## src/rtl/obi_sram_shim.sv

```systemverilog
// obi_sram_shim: terminating OBI subordinate in front of a single-port SRAM
// macro with fixed read latency. Responses are never back-pressured, so a
// plain shift pipeline of SramLatency stages tracks every accepted request
// and lines it up with the SRAM read data. Out-of-range requests bypass the
// SRAM but still occupy a pipeline slot, which keeps responses in order.

package obi_sram_shim_pkg;

   typedef struct packed {
      logic [31:0] addr;
      logic        we;
      logic [3:0]  be;
      logic [31:0] wdata;
      logic [0:0]  aid;
   } obi_a_chan_t;

   typedef struct packed {
      logic [31:0] rdata;
      logic [0:0]  rid;
      logic        err;
      logic        r_optional;
   } obi_r_chan_t;

endpackage

module obi_sram_shim #(
   parameter int unsigned DataWidth   = 32,
   parameter int unsigned AddrWidth   = 32,
   parameter int unsigned IdWidth     = 1,
   parameter int unsigned NumWords    = 1024,
   parameter int unsigned SramLatency = 1,
   parameter type obi_a_chan_t = obi_sram_shim_pkg::obi_a_chan_t,
   parameter type obi_r_chan_t = obi_sram_shim_pkg::obi_r_chan_t,
   localparam int unsigned SramAw    = $clog2(NumWords),
   localparam int unsigned BeWidth   = DataWidth / 8
) (
   input  logic                 clk_i,
   input  logic                 rst_ni,
   input  obi_a_chan_t          sbr_a_chan_i,
   input  logic                 req_i,
   output logic                 gnt_o,
   output obi_r_chan_t          sbr_r_chan_o,
   output logic                 rvalid_o,
   output logic                 sram_req_o,
   input  logic                 sram_gnt_i,
   output logic                 sram_we_o,
   output logic [SramAw-1:0]    sram_addr_o,
   output logic [DataWidth-1:0] sram_wdata_o,
   output logic [BeWidth-1:0]   sram_be_o,
   input  logic [DataWidth-1:0] sram_rdata_i
);

   localparam int unsigned AddrLsb = $clog2(BeWidth);
   localparam logic [AddrWidth-1:0] LsbMask = AddrWidth'((64'd1 << AddrLsb) - 64'd1);

   logic [AddrWidth-1:0] word;
   logic                 oor;
   logic                 accept;
   logic                 unused_addr_lsb;

   // Pipeline stage state: {valid, rid, err, we} per stage, stage 0 is youngest
   logic [SramLatency-1:0]              valid_q, valid_d;
   logic [SramLatency-1:0][IdWidth-1:0] rid_q,   rid_d;
   logic [SramLatency-1:0]              err_q,   err_d;
   logic [SramLatency-1:0]              we_q,    we_d;

   logic              out_valid;
   logic [IdWidth-1:0] out_rid;
   logic              out_err;
   logic              out_we;

   // Address decode: byte address to word index plus range check
   always_comb begin
      word = sbr_a_chan_i.addr >> AddrLsb;
      oor  = (64'(word) >= 64'(NumWords));
   end

   // Byte-offset bits carry no information for a word-wide SRAM
   assign unused_addr_lsb = ^(sbr_a_chan_i.addr & LsbMask);

   // Request path: out-of-range requests are granted without touching the SRAM
   always_comb begin
      sram_req_o   = req_i & ~oor;
      gnt_o        = req_i & (oor | sram_gnt_i);
      accept       = req_i & gnt_o;
      sram_we_o    = sbr_a_chan_i.we;
      sram_addr_o  = word[SramAw-1:0];
      sram_wdata_o = sbr_a_chan_i.wdata;
      sram_be_o    = sbr_a_chan_i.be;
   end

   // Next-state of the response pipeline; it advances unconditionally
   always_comb begin
      valid_d    = valid_q;
      rid_d      = rid_q;
      err_d      = err_q;
      we_d       = we_q;
      valid_d[0] = accept;
      rid_d[0]   = sbr_a_chan_i.aid;
      err_d[0]   = oor;
      we_d[0]    = sbr_a_chan_i.we;
      for (int i = 1; i < int'(SramLatency); i++) begin
         valid_d[i] = valid_q[i-1];
         rid_d[i]   = rid_q[i-1];
         err_d[i]   = err_q[i-1];
         we_d[i]    = we_q[i-1];
      end
   end

   // Pipeline registers; reset drops anything still in flight
   always_ff @(posedge clk_i or negedge rst_ni) begin
      if (!rst_ni) begin
         valid_q <= '0;
         rid_q   <= '0;
         err_q   <= '0;
         we_q    <= '0;
      end else begin
         valid_q <= valid_d;
         rid_q   <= rid_d;
         err_q   <= err_d;
         we_q    <= we_d;
      end
   end

   // Response from the oldest stage; rdata is only forwarded for good reads
   always_comb begin
      out_valid          = valid_q[SramLatency-1];
      out_rid            = rid_q[SramLatency-1];
      out_err            = err_q[SramLatency-1];
      out_we             = we_q[SramLatency-1];
      rvalid_o           = out_valid;
      sbr_r_chan_o       = '0;
      sbr_r_chan_o.rid   = out_rid;
      sbr_r_chan_o.err   = out_err;
      sbr_r_chan_o.rdata = (out_valid & ~out_we & ~out_err) ? sram_rdata_i : '0;
   end

   // A stalled request must hold its payload until it is granted
   assert property (@(posedge clk_i) disable iff (!rst_ni)
      (req_i && !gnt_o) |=> (req_i && $stable(sbr_a_chan_i)));

   if (SramLatency == 1) begin : g_inflight_chk
      // Single-stage pipeline can never hold more than one response
      assert property (@(posedge clk_i) disable iff (!rst_ni)
         $countones(valid_q) <= SramLatency);
   end

endmodule

```

## config.mk

```make
export PLATFORM = asap7
export DESIGN_NAME = obi_sram_shim
export DESIGN_NICKNAME = d
export VERILOG_FILES = /design/src/rtl/obi_sram_shim.sv
export SDC_FILE = /design/constraint.sdc
export NUM_CORES = 1
export LEC_CHECK = 0
export ABC_CLOCK_PERIOD_IN_PS = 290
export BUFFER_PORTS_ARGS = -buffer_cell BUFx4_ASAP7_75t_R
export CAP_MARGIN = 15
export CORE_MARGIN = 2
export CORE_UTILIZATION = 26
export CORNER = TC
export CTS_BUF_LIST = BUFx16f_ASAP7_75t_R
export CTS_CLUSTER_DIAMETER = 10
export CTS_CLUSTER_SIZE = 28
export DETAILED_ROUTE_END_ITERATION = 10
export PLACE_DENSITY = 0.95
export SETUP_SLACK_MARGIN = 20.0
export SLEW_MARGIN = 0
export SYNTH_ARGS = -nofsm -noshare
export SYNTH_HDL_FRONTEND = slang
export SYNTH_SLANG_ARGS = --single-unit
```

## constraint.sdc

```tcl
# times in ps, capacitances in fF
create_clock -name clk_i -period 290 [get_ports clk_i]
set_input_delay 43.5 -clock clk_i [delete_from_list [all_inputs] [get_ports clk_i]]
set_output_delay 43.5 -clock clk_i [all_outputs]
set_load 10 [all_outputs]
```

# Word level (Yosys, flattened, before mapping)
# Cells that the tools add are included.
# op_classes
n_lt_le_gt_ge	1
mux	1
bitwise_logic	9
# op_table
operator	count
two-way mux 32 bit	1
greater-or-equal comparator 30 x 11 -> 1 bit (second input constant)	1
bitwise AND 1 bit	5
inverter 1 bit	3
OR 1 bit	1
# totals
reg_bits	4
inputBits	106
output_inout_bits	85
word_cells	15

# Longest topological paths before layout
# Gate-level depths: netlist of the first run.
# depth
depth_word	4
depth_mapped	4
depth_no_buf	3

# Least setup slack after synthesis of the first run
# Ideal clock, no wire load.
# synth_timing
path_type	register to output
start	register valid_q, in the netlist rvalid_o
end	output port sbr_r_chan_o[10] (netlist name)
arrival_ps	192.2
required_ps	246.5
slack_ps	54.3
stages_incl_launch_ff	5
n_path_buf	1
cell_sequence	DFFASRHQNx1 -> INVx2 -> AND3x4 -> BUFx3 -> AND2x2
# synth_lines
element	line_no	text
from (decl)	62	logic [SramLatency-1:0] valid_q, valid_d;
from (signal assigned)	118	valid_q <= valid_d;
to (decl)	42	output obi_r_chan_t sbr_r_chan_o,

==> results.md, run 1 <==
- Status: complete, no violations
- Critical path capture point type: output pin
- Final worst path period need: 262.0 ps
- Post-DP HPWL: 387.4 µm
- Crit-path max FO: 32
- Routed vias: about 1000
- Share of cells above drive strength 1: 0.8710
- WP data required: approximately 250 ps
- Final period utilization: 0.9033
- Final-report max-slew violation count: 0
- GRT overflow: 0
- Seq/Total Area, Yosys: 0.1543
- CTS tree: built
- Post-place instance area: 17.03 µm²
- Post-CTS Hold Buffers: 0
- Slew headroom: 0.8248
- Clock Root Buffer: BUFx16f
- Most frequent cells in the layout: BUFx4, AND2x2, OR4x1
- Worst setup path class: register to output pin
- Synth Instances: 107
- Post-Syn Area per Cell: just over 0.09 µm²
- Max-Cap Viols: 0
- Sum of negative setup slack: 0 ps
- Highest clock rate: 3817 MHz
- Yosys Warn Count: 1
- Synth-to-Final Area Change: 83.08%
- Yosys top cell area share: 0.3709
- CP Data Arrival Time: 218 ps
- Final Core Density: 0.5008
- # rows: 22
- H-tree Lvls: 1
- Die ar.: ~100 µm²
- CP Launch Type: register
- Least-Margin Pin Slew: 56.05 ps
- Most common cell after layout, fill and taps aside: BUFx4
- Critical Path Sink: sbr_r_chan_o[23]
- Fill cell count: 187
- Clock buffer depth: 2
- Post-CTS Setup Repair Bufs: 0
- Initial DRC Count: 2
- Die X: between 10 and 15 µm
- CTS Buf Count: 3
- Wire per inst: between 2 and 2.5 µm
- CTS Sinks: 4
- Clock slew at reported path FFs: 6 ps
- Final instance area: between 15 and 20 µm²
- Largest net degree at the start of global routing: 33
- Number of global-route vias before repair: approximately 980
- WL final: 407 µm
- Critical Path Start: rvalid_o$_DFF_PN0_
- DR pass1 iterations: 2
- Final Wtd Congestion: 0.5418
- Largest area contributor in the netlist: BUFx2
- Largest cells by area after synthesis: BUFx2, AND2x2, DFFASRHQNx1, OR4x1, BUFx3
- Nets: 263
- Routed Antenna Nets: 0
- Final hold viol count: 0
- P per Cell Area: around 7000 mW/mm²
- Post-CTS resize count: 0
- Port Buffers: 95
- Drt drc: 0
- Core ar.: 35.93 µm²
- RSZ-0062 raised after global routing: no
- Die height: 10.15 µm
- P_leak: 0.02316 µW
- N_diodes: 0
- Unique masters post-synth: 14
- Total GRT Usage: 0.04424
- First-pass GRT wire length: 555 µm
- Seq cells post-synth: 4
- IO Pins: 191
- Mapped Area: 9.827 µm²
- Max rail drop VDD: 0.004773 V
- HP Class: input pin to async pin
- Setup-failing EPs final: 0
- Initial Utilization: 0.2735
- Hold Slack: 6.503 ps
- DR vias/cell: ~5.0
## critical path, cell delays in order (launching register included)
cell	delay, ps
DFFASRHQNx1	57
INVx2	13
AND3x4	45
AND2x2	30
BUFx4	34
## cells by family after synthesis
kind of cell	after synthesis	synth area share
buf+inv	57	0.4169
simple gates	43	0.4095
flops	4	0.1543
other cells	2	0.008902
compound gates	1	0.01039
## metrics by stage
| step | total power (µW) | std cells | worst slack [ps] |
|---|---|---|---|
| finish | 125.5 | 199 | 28.03 |
| global route | 127.3 | 199 | 21.63 |
| CTS | 126.4 | 199 | 28.25 |
| detailed placement | 42.66 | 196 | 37.53 |
| global placement | 42.40 | 196 | 38.70 |
| floorplan | 68.32 | 110 | 54.33 |
## how the worst min path moves through the flow
stage,slack (ps),end,startpoint,cells after the start
2_1_floorplan,22,err_q$_DFF_PN0_,rst_ni,0
3_3_place_gp,42,out_rid$_DFF_PN0_,rst_ni,1
3_5_place_dp,42,out_rid$_DFF_PN0_,rst_ni,1
4_1_cts,6,out_rid$_DFF_PN0_,rst_ni,1
5_1_grt,7,out_rid$_DFF_PN0_,rst_ni,1
6_report,7,out_rid$_DFF_PN0_,rst_ni,1
## power by group
part           internal, µW  switching (µW)
Combinational          19.6            8.56
Clock                  71.1            12.1
Sequential             13.9           0.241
Total                   105            20.9
## registers in the layout, indices dropped and copies added, names as in the netlist
register,cells
out_rid,1
out_we,1
err_q,1
rvalid_o,1
## per-layer routing
metal	share of wire	track usage	routed length, µm
M2	0.34	0.07982	140
M3	0.28	0.06197	112
M4	0.26	0.05274	104
M5	0.098	0.02239	40
M6	0.022	0.01228	9
M7	0	0	0
## final cells by class
cell class	count	area, µm²	share of cell area
tie	5	0.2187	0.01216
sequential	4	1.516	0.08428
clock buffer	3	0.9623	0.05348
timing repair buffer	95	9.696	0.5389
tap	44	1.283	0.07131
inverter	4	0.1895	0.01053
multi-input combinational	44	4.126	0.2293
## Yosys cell counts, drive strengths merged
master	number
OA21	1
OR2	2
DFFASRHQN	4
OR4	5
NOR3	1
AND3	1
OR3	2
TIELO	1
TIEHI	1
BUF	53
AND2	32
INV	4
Power figures use the tool's default switching activity.
==> inputs of run 2 (changes only) <==
--- a/config.mk
+++ b/config.mk
@@ -8,14 +8,16 @@
 export ABC_CLOCK_PERIOD_IN_PS = 290
 export BUFFER_PORTS_ARGS = -buffer_cell BUFx4_ASAP7_75t_R
 export CAP_MARGIN = 15
+export CELL_PAD_IN_SITES_DETAIL_PLACEMENT = 0
+export CELL_PAD_IN_SITES_GLOBAL_PLACEMENT = 1
 export CORE_MARGIN = 2
-export CORE_UTILIZATION = 26
+export CORE_UTILIZATION = 13
 export CORNER = TC
 export CTS_BUF_LIST = BUFx16f_ASAP7_75t_R
 export CTS_CLUSTER_DIAMETER = 10
 export CTS_CLUSTER_SIZE = 28
 export DETAILED_ROUTE_END_ITERATION = 10
-export PLACE_DENSITY = 0.95
+export PLACE_DENSITY = 0.93
 export SETUP_SLACK_MARGIN = 20.0
 export SLEW_MARGIN = 0
 export SYNTH_ARGS = -nofsm -noshare
==> run 2 against run 1 <==
Cell count increased by 9.5%. Clock power about the same. Critical path depth shrank 1. Non-clock buffer count did not move. Sequential power barely moved. Total power rose by 0.44%. Global-route usage down 1.4 points. Fmax is 1.2% higher. Worst hold slack better by 0.36 ps. Wire length grew 6.1%. Critical path type unchanged.
==> results.md, run 2 (same netlist as run 1, synthesis figures left out) <==
- Least-Margin Pin Slew: 42.80 ps
- Initial Utilization: 0.1359
- Slowest CP cell: DFFASRHQNx1
- Final instance area: 18.72 µm²
- Sum of negative setup slack: 0 ps
- Crit path depth: 3
- Largest stage delay on the critical path: a little under 70 ps
- Placed cells: 214
- Critical path capture point type: output pin
- Reg area: 1.516 µm²
- Number of global-route vias before repair: 898
- Post-place instance area: 17.55 µm²
- Routed Antenna Nets: 0
- Buffer and inverter count on the worst path: 1
- WP data required: about 250 ps
- Die ar.: 161.1 µm²
- CTS Sinks: 4
- GRT overflow: 0
- First-pass GRT wire length: 593 µm
- CTS tree: built
- Post-CTS Hold Buffers: 0
- Largest net degree at the start of global routing: 33
- Drt drc: 0
- Total GRT Usage: 0.02993
- Clock slew at reported path FFs: 6 ps
- Status: complete, no violations
- RSZ-0062 raised after global routing: no
- Hold Slack: ~6.9 ps
- # rows: 31
- Switching share of power: 0.1701
- Slew headroom: 0.8663
- Most common cell after layout, fill and taps aside: BUFx4
- Synth-to-Final Area Change: 90.50%
- WL final: 432 µm
- P_leak: 0.02342 µW
- Reg power frac: 0.113
- Critical Path Sink: sbr_r_chan_o[34]
- Routed vias: roughly 1000
- Wire per inst: 1.982 µm
- Post-Layout Cell Count: 218
- Die X: roughly 13 µm
- Final hold viol count: 0
- CP cell instances: AND3x4, AND2x2, BUFx4
- Share of cells above drive strength 1: 0.8718
- Post-DP HPWL: 390.2 µm
- Cell family with most CP delay: simple AND/OR/NAND/NOR gates
- Port Buffers: 95
- Worst setup path class: register to output pin
- CP Data Arrival Time: 215 ps
- Critical Path Start: err_q$_DFF_PN0_
- Initial DRC Count: 6
- P_int: 104.6 µW
- P_sw: 21.44 µW
- Max-Cap Viols: 0
- Most frequent cells in the layout: BUFx4, AND2x2, OR4x1
- Post-CTS Setup Repair Bufs: 0
- Die height: 12.69 µm
- Setup-failing EPs final: 0
- HP Class: input pin to async pin
- DR pass1 iterations: 4
- P per Cell Area: 6732 mW/mm²
- Final period utilization: 0.8928
- CP Launch Type: register
- Clock power frac: 0.661
- Final Wtd Congestion: between 0.5 and 0.6
- Clock Root Buffer: BUFx16f
- CTS Buf Count: 3
- Fill cell count: 334
- N_diodes: 0
- H-tree Lvls: 1
- Multi-input logic area: 4.330 µm²
- Part of the power in combinational logic: 0.226
- Final-report max-slew violation count: 0
- Max rail drop VDD: 0.002299 V
- Final Core Density: 0.2589
- DR vias/cell: 4.514
- Nets: between 200 and 300
- Core ar.: 72.32 µm²
- Crit-path max FO: 16
- IO Pins: 191
- Final worst path period need: ~260 ps
- Highest clock rate: 3862 MHz
- Clock buffer depth: 2
[run 2: cell count changes in the layout (fill, tap and decap cells not counted), sizes merged]
cell  before  now
AND3       1    2
[run 2: final cells by class]
class,count,share of cell area
Multi-Input combinational cell,45,0.2313
Clock buffer,3,0.05140
Sequential cell,4,0.08100
Tie cell,5,0.01168
Inverter,4,0.01012
Timing Repair Buffer,95,0.5179
Tap cell,62,0.09657
[run 2: worst min path at each step]
stage / startpoint / to / cells past startpoint
after global routing: rst_ni / rvalid_o$_DFF_PN0_ / 1
after global placement: rst_ni / out_rid$_DFF_PN0_ / 1
after detailed placement: rst_ni / out_rid$_DFF_PN0_ / 1
final: rst_ni / out_rid$_DFF_PN0_ / 1
after floorplan: rst_ni / err_q$_DFF_PN0_ / 0
after CTS: rst_ni / err_q$_DFF_PN0_ / 1
[run 2: power by group through the flow]
stage / sequential, µW / clock, µW / combinational (µW)
after floorplan: 14.3 / 0 / 54.0
after global placement: 14.3 / 0 / 28.2
after detailed placement: 14.3 / 0 / 28.4
after CTS: 14.2 / 84.2 / 28.5
after global routing: 14.3 / 85.4 / 29.5
final: 14.3 / 83.2 / 28.5
[run 2: stage by stage]
step                power [µW]  setup WS [ps]
global placement         42.51          39.33
detailed placement       42.75          38.16
floorplan                68.32          54.33
global route             129.2          22.93
CTS                      126.9          23.93
finish                   126.0          31.09
[run 2: metal layers]
metal	GRT usage	wire length, µm	vias up
M1	-	-	372
M2	0.06931	188	386
M3	0.02774	81	124
M4	0.04465	135	76
M5	0.008250	20	26
M6	0.006418	7	0
M7	0	0	-
[run 2: repair_timing]
item / in CTS / in global routing
gates resized for setup: 0 / 1
endpoints found under the setup margin: 0 / 31
endpoints found under the hold margin: 0 / 0
==> inputs of run 3 (changes only) <==
--- a/config.mk
+++ b/config.mk
@@ -5,19 +5,20 @@
 export SDC_FILE = /design/constraint.sdc
 export NUM_CORES = 1
 export LEC_CHECK = 0
-export ABC_CLOCK_PERIOD_IN_PS = 290
+export ABC_CLOCK_PERIOD_IN_PS = 242
 export BUFFER_PORTS_ARGS = -buffer_cell BUFx4_ASAP7_75t_R
 export CAP_MARGIN = 15
 export CELL_PAD_IN_SITES_DETAIL_PLACEMENT = 0
 export CELL_PAD_IN_SITES_GLOBAL_PLACEMENT = 1
+export CORE_ASPECT_RATIO = 1.2
 export CORE_MARGIN = 2
-export CORE_UTILIZATION = 13
+export CORE_UTILIZATION = 12
 export CORNER = TC
 export CTS_BUF_LIST = BUFx16f_ASAP7_75t_R
 export CTS_CLUSTER_DIAMETER = 10
 export CTS_CLUSTER_SIZE = 28
 export DETAILED_ROUTE_END_ITERATION = 10
-export PLACE_DENSITY = 0.93
+export PLACE_DENSITY = 0.88
 export SETUP_SLACK_MARGIN = 20.0
 export SLEW_MARGIN = 0
 export SYNTH_ARGS = -nofsm -noshare
==> constraint.sdc (replaced) <==
# times in ps, capacitances in fF
create_clock -name clk_i -period 242 [get_ports clk_i]
set_input_delay 36.3 -clock clk_i [delete_from_list [all_inputs] [get_ports clk_i]]
set_output_delay 36.3 -clock clk_i [all_outputs]
set_load 10 [all_outputs]
==> run 3 against run 2 <==
Largest cell class unchanged. Core utilization is 4.7 points higher. First-iteration DRC count up 50%. Worst hold slack improved by 6.2 ps. Count of clock-buffer cells in the layout stayed put. Wire length grew 18%. Worst setup slack worse by 27 ps. Critical path depth up 1.
==> results.md, run 3 (same netlist as run 1, synthesis figures left out) <==
- Reg power frac: 0.110
- Die ar.: 170.6 µm²
- DR vias/cell: 4.556
- Critical Path Sink: sbr_r_chan_o[15]
- Total GRT Usage: 0.03390
- Synth-to-Final Area Change: 148.5%
- Final-report max-slew violation count: 0
- Initial DRC Count: 9
- Final Wtd Congestion: 0.5265
- Max-Cap Viols: 0
- P_sw: around 28 µW
- Crit-path max FO: 8
- Core ar.: roughly 80 µm²
- Clock buffer depth: 2
- P_leak: roughly 0.04 µW
- WP data required: 206 ps
- Nets: 270
- # rows: 36
- CP Data Arrival Time: about 200 ps
- M2 wire length: 188 µm
- Wire per inst: 2.175 µm
- DR pass1 iterations: 2
- Final worst path period need: 237.9 ps
- Highest clock rate: roughly 4200 MHz
- Hold Slack: 13.06 ps
- Placed cells: ~220
- Slew headroom: 0.8963
- CP Launch Type: register
- Die height: 13.91 µm
- Routed Antenna Nets: 0
- Post-Layout Cell Count: 234
- Setup-failing EPs final: 0
- Initial Utilization: 0.1232
- M3 WL post-DR: 150 µm
- P_int: 126.9 µW
- Status: complete, no violations
- Largest stage delay on the critical path: slightly above 60 ps
- Fill cell count: 325
- Final hold viol count: 0
- GRT overflow: 0
- RSZ-0062 raised after global routing: yes
- Most common cell after layout, fill and taps aside: BUFx4
- CTS tree: built
- Clock slew at reported path FFs: around 6.4 ps
- Worst setup path class: register to output pin
- WL M4: 108 µm
- CP cell instances: INVx3, AND3x4, AND2x4, BUFx12f
- Drt drc: 0
- Post-DP HPWL: 395 µm
- Critical path capture point type: output pin
- Most frequent cells in the layout: BUFx4, AND2x4, BUFx6f, BUFx12f, AND2x2
- First-pass GRT wire length: 706 µm
- Routed vias: about 1.1k
- Final period utilization: 0.9829
- Slowest CP cell: DFFASRHQNx1
- HP Class: input pin to register
- Port Buffers: 95
- N_diodes: 0
- Switching share of power: 0.1799
- Least-Margin Pin Slew: 33.17 ps
- IO Pins: about 190
- Post-place instance area: around 18 µm²
- Critical Path Start: rvalid_o$_DFF_PN0_
- WL final: 509 µm
- P per Cell Area: 6336 mW/mm²
- Clock power frac: 0.646
- CTS Buf Count: 3
- Largest net degree at the start of global routing: 9
- Clock Root Buffer: BUFx16f
- Die X: 12.26 µm
- Number of global-route vias before repair: between 1k and 1.5k
- CTS Sinks: 4
- Share of cells above drive strength 1: 0.8765
- Final instance area: roughly 24 µm²
- Max rail drop VDD: 0.002305 V
- H-tree Lvls: 1
- Part of the power in combinational logic: 0.244
## run 3: cell count changes in the layout (fill, tap and decap cells not counted), moves of 12 or more
cell	delta
BUFx4f	+12
AND2x2	-17
BUFx6f	+17
AND2x4	+17
BUFx12f	+17
BUFx4	-45
## run 3: repair_timing
| action | 4_1_cts | 5_1_grt |
|---|---|---|
| pin swaps | 9 | 22 |
| gates resized for setup | 99 | 16 |
| endpoints found under the setup margin | 34 | 34 |
| setup buffers | 1 | 2 |
| gates cloned | 3 | 0 |
| hold buffers | 1 | 0 |
| endpoints found under the hold margin | 4 | 0 |
## run 3: power groups by stage
| stage | clock network (µW) | logic [µW] | registers [µW] |
|---|---|---|---|
| final | 99.9 | 37.8 | 17.0 |
| after global placement | 0 | 33.8 | 17.2 |
| after CTS | 101 | 36.0 | 17.5 |
| after floorplan | 0 | 64.8 | 17.2 |
| after detailed placement | 0 | 34.1 | 17.2 |
| after global routing | 103 | 39.2 | 17.1 |
## run 3: layer usage
metal,share of wire,GRT usage,vias up
M7,0,0,-
M6,0.0079,0.005405,0
M5,0.11,0.02160,26
M4,0.21,0.03672,92
M3,0.29,0.04363,116
M2,0.37,0.06791,444
M1,-,-,388
## run 3: layout make-up
class	count	area (µm²)	share of cell area
timing repair buffer	99	13.69	0.5606
multi-input combinational	47	5.730	0.2346
tap	72	2.100	0.08597
sequential	4	1.516	0.06209
clock buffer	3	0.9623	0.03940
tie	5	0.2187	0.008955
inverter	4	0.2041	0.008358
## run 3: critical path, delay by kind of cell (launching register included)
kind / cells / cell delay [ps]
AND/OR/NAND/NOR: 2 / 64
flip-flops: 1 / 61
buffers and inverters: 2 / 39
## run 3: stage by stage
step / setup WS (ps) / power [µW] / setup TNS [ps] / utilization
2_1_floorplan: 17.68 / 81.97 / 0 / -
3_3_place_gp: 5.267 / 51.01 / 0 / 0.2239
3_5_place_dp: 5.055 / 51.34 / 0 / 0.2239
4_1_cts: -1.246 / 154.1 / -10.82 / 0.2875
5_1_grt: -2.677 / 158.8 / -39.48 / 0.3061
6_report: 4.130 / 154.7 / 0 / 0.3061
## run 3: how the worst min path moves through the flow
stage               startpoint           endpoint  slack (ps)  cells past startpoint
4_1_cts        sbr_a_chan_i[0]  out_rid$_DFF_PN0_          13                      1
2_1_floorplan           rst_ni    err_q$_DFF_PN0_          15                      0
5_1_grt        sbr_a_chan_i[0]  out_rid$_DFF_PN0_          13                      1
6_report       sbr_a_chan_i[0]  out_rid$_DFF_PN0_          13                      1
3_3_place_gp            rst_ni  out_rid$_DFF_PN0_          35                      1
3_5_place_dp            rst_ni  out_rid$_DFF_PN0_          36                      1
